[src/rtl/defuzz_wavg.sv]
// defuzz_wavg: weighted-average defuzzifier, serial MAC then restoring divider; `FZ_DEFUZZ_ROUND_EN rounds half away from zero
module defuzz_wavg #(
    parameter logic signed [15:0] G_NN = -16'sd24576,
    parameter logic signed [15:0] G_NP = -16'sd8192,
    parameter logic signed [15:0] G_PN = 16'sd8192,
    parameter logic signed [15:0] G_PP = 16'sd24576
) (
    input  logic        clk,
    input  logic        rst_n,
    input  logic        in_valid,
    output logic        in_ready,
    input  logic [15:0] w_nn,
    input  logic [15:0] w_np,
    input  logic [15:0] w_pn,
    input  logic [15:0] w_pp,
    output logic        out_valid,
    input  logic        out_ready,
    output logic [15:0] u_out,
    output logic        zero_w,
    output logic        busy
);
`ifdef FZ_DEFUZZ_ROUND_EN
    localparam int NIT = 18;
`else
    localparam int NIT = 17;
`endif
    typedef enum logic [1:0] {IDLE, ACC, DIV, DONE} state_t;
    state_t state, state_nx;
    logic [3:0][15:0] wr;
    logic [17:0] den;
    logic signed [33:0] num, num_nx;
    logic [1:0] idx;
    logic sign;
    logic [17:0] rem, rem_nx, lo;
    logic [NIT-1:0] q, q_nx;
    logic [4:0] cnt;
    logic signed [15:0] g;
    logic [32:0] mag_nx;
    logic [18:0] trial, qr;
    logic qbit;
    logic [15:0] u_nx;
    always_comb begin
        g = idx == 2'd0 ? G_NN : idx == 2'd1 ? G_NP : idx == 2'd2 ? G_PN : G_PP;
        num_nx = num + 34'($signed({1'b0, wr[idx]})) * 34'(g);
        mag_nx = num_nx[33] ? 33'(-num_nx) : num_nx[32:0];
        trial = {rem, lo[17]};
        qbit = trial >= {1'b0, den};
        rem_nx = qbit ? 18'(trial - {1'b0, den}) : trial[17:0];
        q_nx = {q[NIT-2:0], qbit};
`ifdef FZ_DEFUZZ_ROUND_EN
        qr = (19'(q_nx) + 19'd1) >> 1;
`else
        qr = 19'(q_nx);
`endif
        u_nx = sign ? (qr > 19'd32768 ? 16'h8000 : 16'(-qr))
                    : (qr > 19'd32767 ? 16'h7fff : qr[15:0]);
    end
    always_ff @(posedge clk or negedge rst_n)
        if (!rst_n) state <= IDLE;
        else state <= state_nx;
    always_comb begin
        state_nx = state;
        case (state)
            IDLE: state_nx = in_valid ? ACC : IDLE;
            ACC: state_nx = idx != 2'd3 ? ACC : den == 18'd0 ? DONE : DIV;
            DIV: state_nx = cnt == 5'(NIT - 1) ? DONE : DIV;
            DONE: state_nx = out_ready ? IDLE : DONE;
            default: state_nx = IDLE;
        endcase
    end
    always_comb begin
        in_ready = state == IDLE;
        out_valid = state == DONE;
        busy = state == ACC || state == DIV;
    end
    always_ff @(posedge clk or negedge rst_n)
        if (!rst_n) begin
            wr <= '0;
            den <= '0;
            num <= '0;
            idx <= '0;
            sign <= 1'b0;
            rem <= '0;
            lo <= '0;
            q <= '0;
            cnt <= '0;
            u_out <= '0;
            zero_w <= 1'b0;
        end else begin
            case (state)
                IDLE: if (in_valid) begin
                    wr <= {w_pp, w_pn, w_np, w_nn};
                    den <= 18'(w_nn) + 18'(w_np) + 18'(w_pn) + 18'(w_pp);
                    num <= '0;
                    idx <= '0;
                end
                ACC: begin
                    num <= num_nx;
                    idx <= idx + 2'd1;
                    if (idx == 2'd3 && den == 18'd0) begin
                        u_out <= '0;
                        zero_w <= 1'b1;
                    end else if (idx == 2'd3) begin
                        sign <= num_nx[33];
                        rem <= {2'b0, mag_nx[32:17]};
                        lo <= {mag_nx[16:0], 1'b0};
                        q <= '0;
                        cnt <= '0;
                    end
                end
                DIV: begin
                    rem <= rem_nx;
                    lo <= lo << 1;
                    q <= q_nx;
                    cnt <= cnt + 5'd1;
                    if (cnt == 5'(NIT - 1)) begin
                        u_out <= u_nx;
                        zero_w <= 1'b0;
                    end
                end
                default: ;
            endcase
        end
endmodule

[config.mk]
export PLATFORM = ihp-sg13g2
export DESIGN_NAME = defuzz_wavg
export DESIGN_NICKNAME = d
export VERILOG_FILES = /design/src/rtl/defuzz_wavg.sv
export SDC_FILE = /design/constraint.sdc
export NUM_CORES = 1
export LEC_CHECK = 0
export ABC_AREA = 1
export ABC_CLOCK_PERIOD_IN_PS = 4500
export BUFFER_PORTS_ARGS = -buffer_cell sg13g2_buf_2
export CAP_MARGIN = 20
export CORE_MARGIN = 22
export CORE_UTILIZATION = 50
export CTS_BUF_LIST = sg13g2_buf_4 sg13g2_buf_8
export CTS_CLUSTER_DIAMETER = 150
export DETAILED_ROUTE_END_ITERATION = 10
export PLACE_DENSITY = 0.76
export SYNTH_ARGS = -nofsm -noshare
export SYNTH_HDL_FRONTEND = slang
export SYNTH_SLANG_ARGS = --single-unit
[constraint.sdc]
create_clock -name clk -period 4.5 [get_ports clk]
set_input_delay 0.45 -clock clk [delete_from_list [all_inputs] [get_ports clk]]
set_output_delay 0.45 -clock clk [all_outputs]
set_load 0.03 [all_outputs]
==> out/metrics.csv, run 1 <==
metric,value,unit
synth_cells,1924,
die_w,267.9,microns
wl_per_cell,21.50,microns
ys_types,38,
ys_ff_latch,180,
r2r_start,idx[0]$_DFFE_PN0P_,
post-dp-hpwl,36210,microns
ys_warn_count,1,
drive_above_1_share,0.1181,
ant_nets,0,
clk_latency,0.31,ns
grt_overflow_total,0,
initial_core_util,0.5023,
clkSinkCount,180,
synthDominantCellAreaShare,0.3519,
pin_count,88,
maxSlewHeadroom,0.8365,
via_per_inst,5.846,
drc,0,
clock.fmax,0.2452,GHz
cp.required,4.68,ns
slowest_delay,0.25,ns
arrival,4.26,ns
cts_tree,done,
portBuffers,87,
fin_crit,4.078,ns
grt_pass1_vias,12211,
grt_max_degree,17,
gp_congestion,0.5396,
finClkSkew,0.01527,ns
cts_inserted_buffers,49,
ys_top_cells_by_area,"dfrbpq_1, nand2_1, xnor2_1, a21oi_1, nor2_1",
track_usage,0.08249,
nWellTaps,0,
fp.coreArea,0.04989,sq mm
syn2layout_area_growth,6.915,%
holdPathEnd,lo[2]$_DFFE_PN0P_,
firstDrtPassIters,5,
setup_viol,0,
wl_metal3,19810,microns
hp-start,lo[2]$_DFFE_PN0P_,
wl_metal4,1554,microns
metal2_length,23750,microns
num_antenna_cells,0,
die_h,267.9,microns
reg2reg_depth,41,
grt_pass1_wl,73440,microns
syn_area_per_cell,13.02,sq um
fin_crit_sh,0.9063,
drv_fanout,1,
hold_path_depth,2,
syn_nets,1992,
ys_top_cells_by_count,"nand2_1, inv_1, dfrbpq_1, nor2_1, a21oi_1",
cts.clk_slew.worst_paths,0.03,ns
drt-initial-drc-count,615,
cap_violations,0,
synth_top_cell_by_area,dfrbpq_1,
rsz0062_at_grt,false,
antenna_found_initial,0,
r2r_setup_slack,0.42,ns
nNetsFinal,2158,
netlist_area,0.02506,sq mm
clock_path_buffers,3,
status,"finished, violations left",
cp_common_cell,nand2_2,
tightest_slew,0.4100,ns
endpoint_kind,flip-flop,
core.rowCount,59,
violations,max-fanout violations,
critical-path-slowest-cell,dfrbpq_2,
hold_path_class,flip-flop to flip-flop,
die_area,0.07175,sq mm
synth_ff_type,dfrbpq_1,
root_buffer,buf_8,
htree_levels,5,
synth-seq-area-share,0.3519,
critPathMaxFanout,8,
setup_tns,0,ns
vias,12277,
r2r-end,rem[12]$_DFFE_PN0P_,
totalWireLength,45160,microns
path_class,flip-flop to flip-flop,
start_kind,flip-flop,
finalHoldViolCount,0,
synth_most_common_cell,nand2_1,
slew_viol_final,0,
==> what timing repair did <==
item | 4_1_cts | 5_1_grt
setup buffers | 0 | 6
hold buffers | 0 | 0
setup endpoints to repair | 0 | 11
gates resized for setup | 0 | 4
==> placed cells by master, fill, tap and decap left out, types with 3 or more instances in the layout <==
cell type / netlist / final
nand3_1: 111 / 111
or2_1: 7 / 7
inv_2: 5 / 5
inv_4: 10 / 10
nor2_1: 180 / 180
buf_2: 10 / 93
xnor2_1: 160 / 160
and2_1: 12 / 12
o21ai_1: 144 / 144
and3_1: 3 / 3
buf_1: 48 / 112
dfrbpq_1: 180 / 179
nor3_1: 5 / 5
nor3_2: 3 / 3
a21oi_1: 166 / 166
nand4_1: 8 / 8
nor2b_1: 42 / 42
inv_1: 206 / 218
a22oi_1: 4 / 4
a21o_1: 6 / 6
a21oi_2: 8 / 8
nand2_1: 359 / 359
nand2b_1: 54 / 54
mux2_1: 37 / 37
buf_8: 12 / 50
nor2_2: 11 / 11
nand2_2: 50 / 50
nand2b_2: 10 / 10
xor2_1: 41 / 41
==> worst max-delay path by stage <==
| stage | slack, ns | end | depth (start not counted) | startpoint |
|---|---|---|---|---|
| after detailed placement | 0.31 | rem[12]$_DFFE_PN0P_ | 38 | idx[0]$_DFFE_PN0P_ |
| after global routing | 0.03 | rem[0]$_DFFE_PN0P_ | 39 | idx[1]$_DFFE_PN0P_ |
| after floorplan | 1.11 | rem[15]$_DFFE_PN0P_ | 41 | idx[0]$_DFFE_PN0P_ |
| after global placement | 0.46 | rem[12]$_DFFE_PN0P_ | 37 | idx[0]$_DFFE_PN0P_ |
| final | 0.42 | rem[12]$_DFFE_PN0P_ | 41 | idx[0]$_DFFE_PN0P_ |
| after CTS | 0.30 | rem[1]$_DFFE_PN0P_ | 38 | idx[0]$_DFFE_PN0P_ |
==> state kept, by name, indices dropped and copies added, names as in the netlist <==
signal / count
cnt: 5
den: 18
idx: 2
lo: 16
num: 21
q: 16
rem: 18
sign: 1
state: 2
u_out: 16
wr: 64
zero_w: 1
==> metrics by stage <==
| stage | area [sq um] | worst slack, ns | util | instances | hold WS (ns) |
|---|---|---|---|---|---|
| final | 26790 | 0.4219 | 0.5371 | 2100 | 0.2803 |
| after global routing | 26790 | 0.02570 | 0.5371 | 2100 | 0.2781 |
| after CTS | 26720 | 0.2968 | 0.5356 | 2094 | 0.2794 |
| after detailed placement | 25500 | 0.3140 | 0.5112 | 2033 | 0.2700 |
| after global placement | 25500 | 0.4609 | 0.5112 | 2033 | 0.2711 |
| after floorplan | 25060 | 1.109 | - | 1924 | 0.2562 |
==> routing by layer <==
metal	share of wire	track usage	vias up
Metal5	0.0010	0	-
Metal4	0.034	0.001143	12
Metal3	0.44	0.1307	266
Metal2	0.53	0.2063	5459
Metal1	-	-	6540
==> cells by family (layout without fill, tap and decap cells) <==
| kind of cell | after synthesis | count (layout) | share of synthesized area |
|---|---|---|---|
| and+or+nand+nor | 864 | 864 | 0.2836 |
| AOI/OAI and AO/OA | 328 | 328 | 0.1216 |
| buffers and inverters | 314 | 490 | 0.09963 |
| xor gates and xnor gates | 201 | 201 | 0.1164 |
| DFF | 180 | 180 | 0.3519 |
| muxes | 37 | 37 | 0.02679 |
==> area by class of cell <==
cell class              count  area, sq um
repair buffers            207         1695
clock buffers              49         1156
clock inverters            12        65.32
inverters                 222         1301
multi-input cells        1430        13760
flip-flops and latches    180         8820
fillers                  2878        23090
==> worst max-delay path: cells and delay by family, from the launching register on <==
family,cells,cell delay (ns)
flip-flops,1,0.25
AO/OA/AOI/OAI,3,0.31
buffers and inverters,4,0.54
AND/OR/NAND/NOR,33,2.72
XOR/XNOR,1,0.14
Power of run 1 is left out: the tool's default activity adds up to more than one toggle a clock period on the data nets, which glitch-free logic cannot reach.
==> inputs of run 2 (changes only) <==
Settings changed: PLACE_DENSITY 0.76 to unset, PLACE_DENSITY_LB_ADDON set to 0.05.
==> run 2 against run 1 <==
Against the previous run:
- the flow still finishes with violations (max-fanout violations)
- sequential share of layout area about the same
- clock skew decreased by 0.0035 ns
- non-clock buffer count decreased by 1
- sequential cell count unchanged
- via count decreased by 3.1%
- maximum frequency increased by 1.3%
- die area unchanged
- register-to-register slack improved by 0.05 ns
- count of clock-buffer cells in the layout unchanged
- utilization about the same
- critical path depth decreased by 7
- first-iteration DRC count decreased by 27%
- highest routed layer unchanged
==> out/metrics.csv, run 2 (same netlist as run 1, synthesis figures left out) <==
metric,value,unit
clk_latency,0.31,ns
fin_ws,0.4755,ns
portBuffers,87,
reg2reg_depth,34,
ant_nets,0,
critical-path-slowest-cell,nand4_1,
antenna_found_initial,0,
max_flop_register,wr,
cp.required,4.70,ns
status,"finished, violations left",
htree_levels,5,
fp.coreArea,0.04989,sq mm
cts_tree,done,
critPathMaxFanout,8,
wl_per_cell,22.08,microns
die_area,0.07175,sq mm
gp_congestion,0.5215,
grt_pass1_wl,74740,microns
grt_overflow_total,0,
drive_above_1_share,0.1210,
crit_family,simple AND/OR/NAND/NOR gates,
totalWireLength,46350,microns
drt-initial-drc-count,451,
holdWs,0.2800,ns
wl_metal4,480,microns
cts_inserted_buffers,49,
endpoint_kind,flip-flop,
hold_path_depth,2,
finClkSkew,0.01174,ns
final_common_cell,nand2_1,
tightest_slew,0.3798,ns
pin_count,88,
via_per_inst,5.668,
setup_tns,0,ns
post-dp-hpwl,37650,microns
cts.clk_slew.worst_paths,0.03,ns
path_class,flip-flop to flip-flop,
setup_viol,0,
firstDrtPassIters,4,
num_antenna_cells,0,
clkSinkCount,180,
nNetsFinal,2157,
clock_path_buffers,3,
grt_pass1_vias,12471,
slowest_delay,0.25,ns
arrival,4.22,ns
cts_hold_buf,0,
initial_core_util,0.5023,
root_buffer,buf_8,
violations,max-fanout violations,
crit_cells,34,
crit_buf_inv,4,
nWellTaps,0,
drv_fanout,1,
track_usage,0.08551,
grt_max_degree,17,
start_kind,flip-flop,
core.rowCount,59,
clock.fmax,0.2485,GHz
r2r_setup_slack,0.48,ns
vias,11898,
syn2layout_area_growth,6.937,%
maxSlewHeadroom,0.8485,
dp_slack,0.2467,ns
slew_viol_final,0,
final_cell_mix,"nand2_1, inv_1, nor2_1, dfrbpq_1, a21oi_1",
drc,0,
metal2_length,22870,microns
cap_violations,0,
finalHoldViolCount,0,
wl_metal3,23000,microns
largest_register_ffs,64,
top_regs,"wr x64, num x21",
fin_crit_sh,0.8943,
hold_path_class,flip-flop to flip-flop,
die_h,267.9,microns
fin_crit,4.025,ns
die_w,267.9,microns
run 2: cell types whose count changed in the layout (fill, tap and decap cells not counted):
cell | previous run | this run
buf_1 | 112 | 103
dfrbpq_1 | 179 | 180
nor4_1 | 2 | 3
buf_2 | 93 | 99
nor4_2 | 2 | 1
buf_4 | 1 | 3
dfrbpq_2 | 1 | 0
run 2: worst paths after layout:
check | to | startpoint
hold reg to reg | lo[2]$_DFFE_PN0P_ | lo[2]$_DFFE_PN0P_
setup reg to reg | u_out[9]$_DFFE_PN0P_ | den[1]$_DFFE_PN0P_
min in group asynchronous | wr[42]$_DFFE_PN0P_ | rst_n
max in group asynchronous | lo[17]$_DFFE_PN0P_ | rst_n
hold / removal | lo[2]$_DFFE_PN0P_ | lo[2]$_DFFE_PN0P_
setup / recovery | u_out[9]$_DFFE_PN0P_ | den[1]$_DFFE_PN0P_
run 2: routing by layer:
layer   up-vias  track usage  part of all wire
Metal5        -            0          0.000086
Metal4        2            0             0.010
Metal3      104       0.1551              0.50
Metal2     5248       0.1899              0.49
Metal1     6544            -                 -
run 2: timing repair:
action | 4_1_cts | 5_1_grt
gates resized for setup | 0 | 11
setup buffers | 0 | 6
endpoints found under the setup margin | 0 | 20
run 2: layout make-up:
cell class | count | area [sq um]
multi-input combinational | 1430 | 13740
clock inverter | 12 | 65.32
sequential | 180 | 8818
inverter | 222 | 1301
timing repair buffer | 206 | 1713
clock buffer | 49 | 1156
fill | 2982 | 23090
run 2: tightest hold or removal path: stages (launching register included):
cell	delay, ns
dfrbpq_1	0.16
inv_1	0.05
nor2_1	0.04
run 2: metrics by stage:
step | instance area, sq um | cells | utilization
2_1_floorplan | 25060 | 1924 | -
3_3_place_gp | 25490 | 2032 | 0.5109
3_5_place_dp | 25490 | 2032 | 0.5109
4_1_cts | 26710 | 2093 | 0.5354
5_1_grt | 26800 | 2099 | 0.5372
6_report | 26800 | 2099 | 0.5372
Power of run 2 is left out for the same reason.
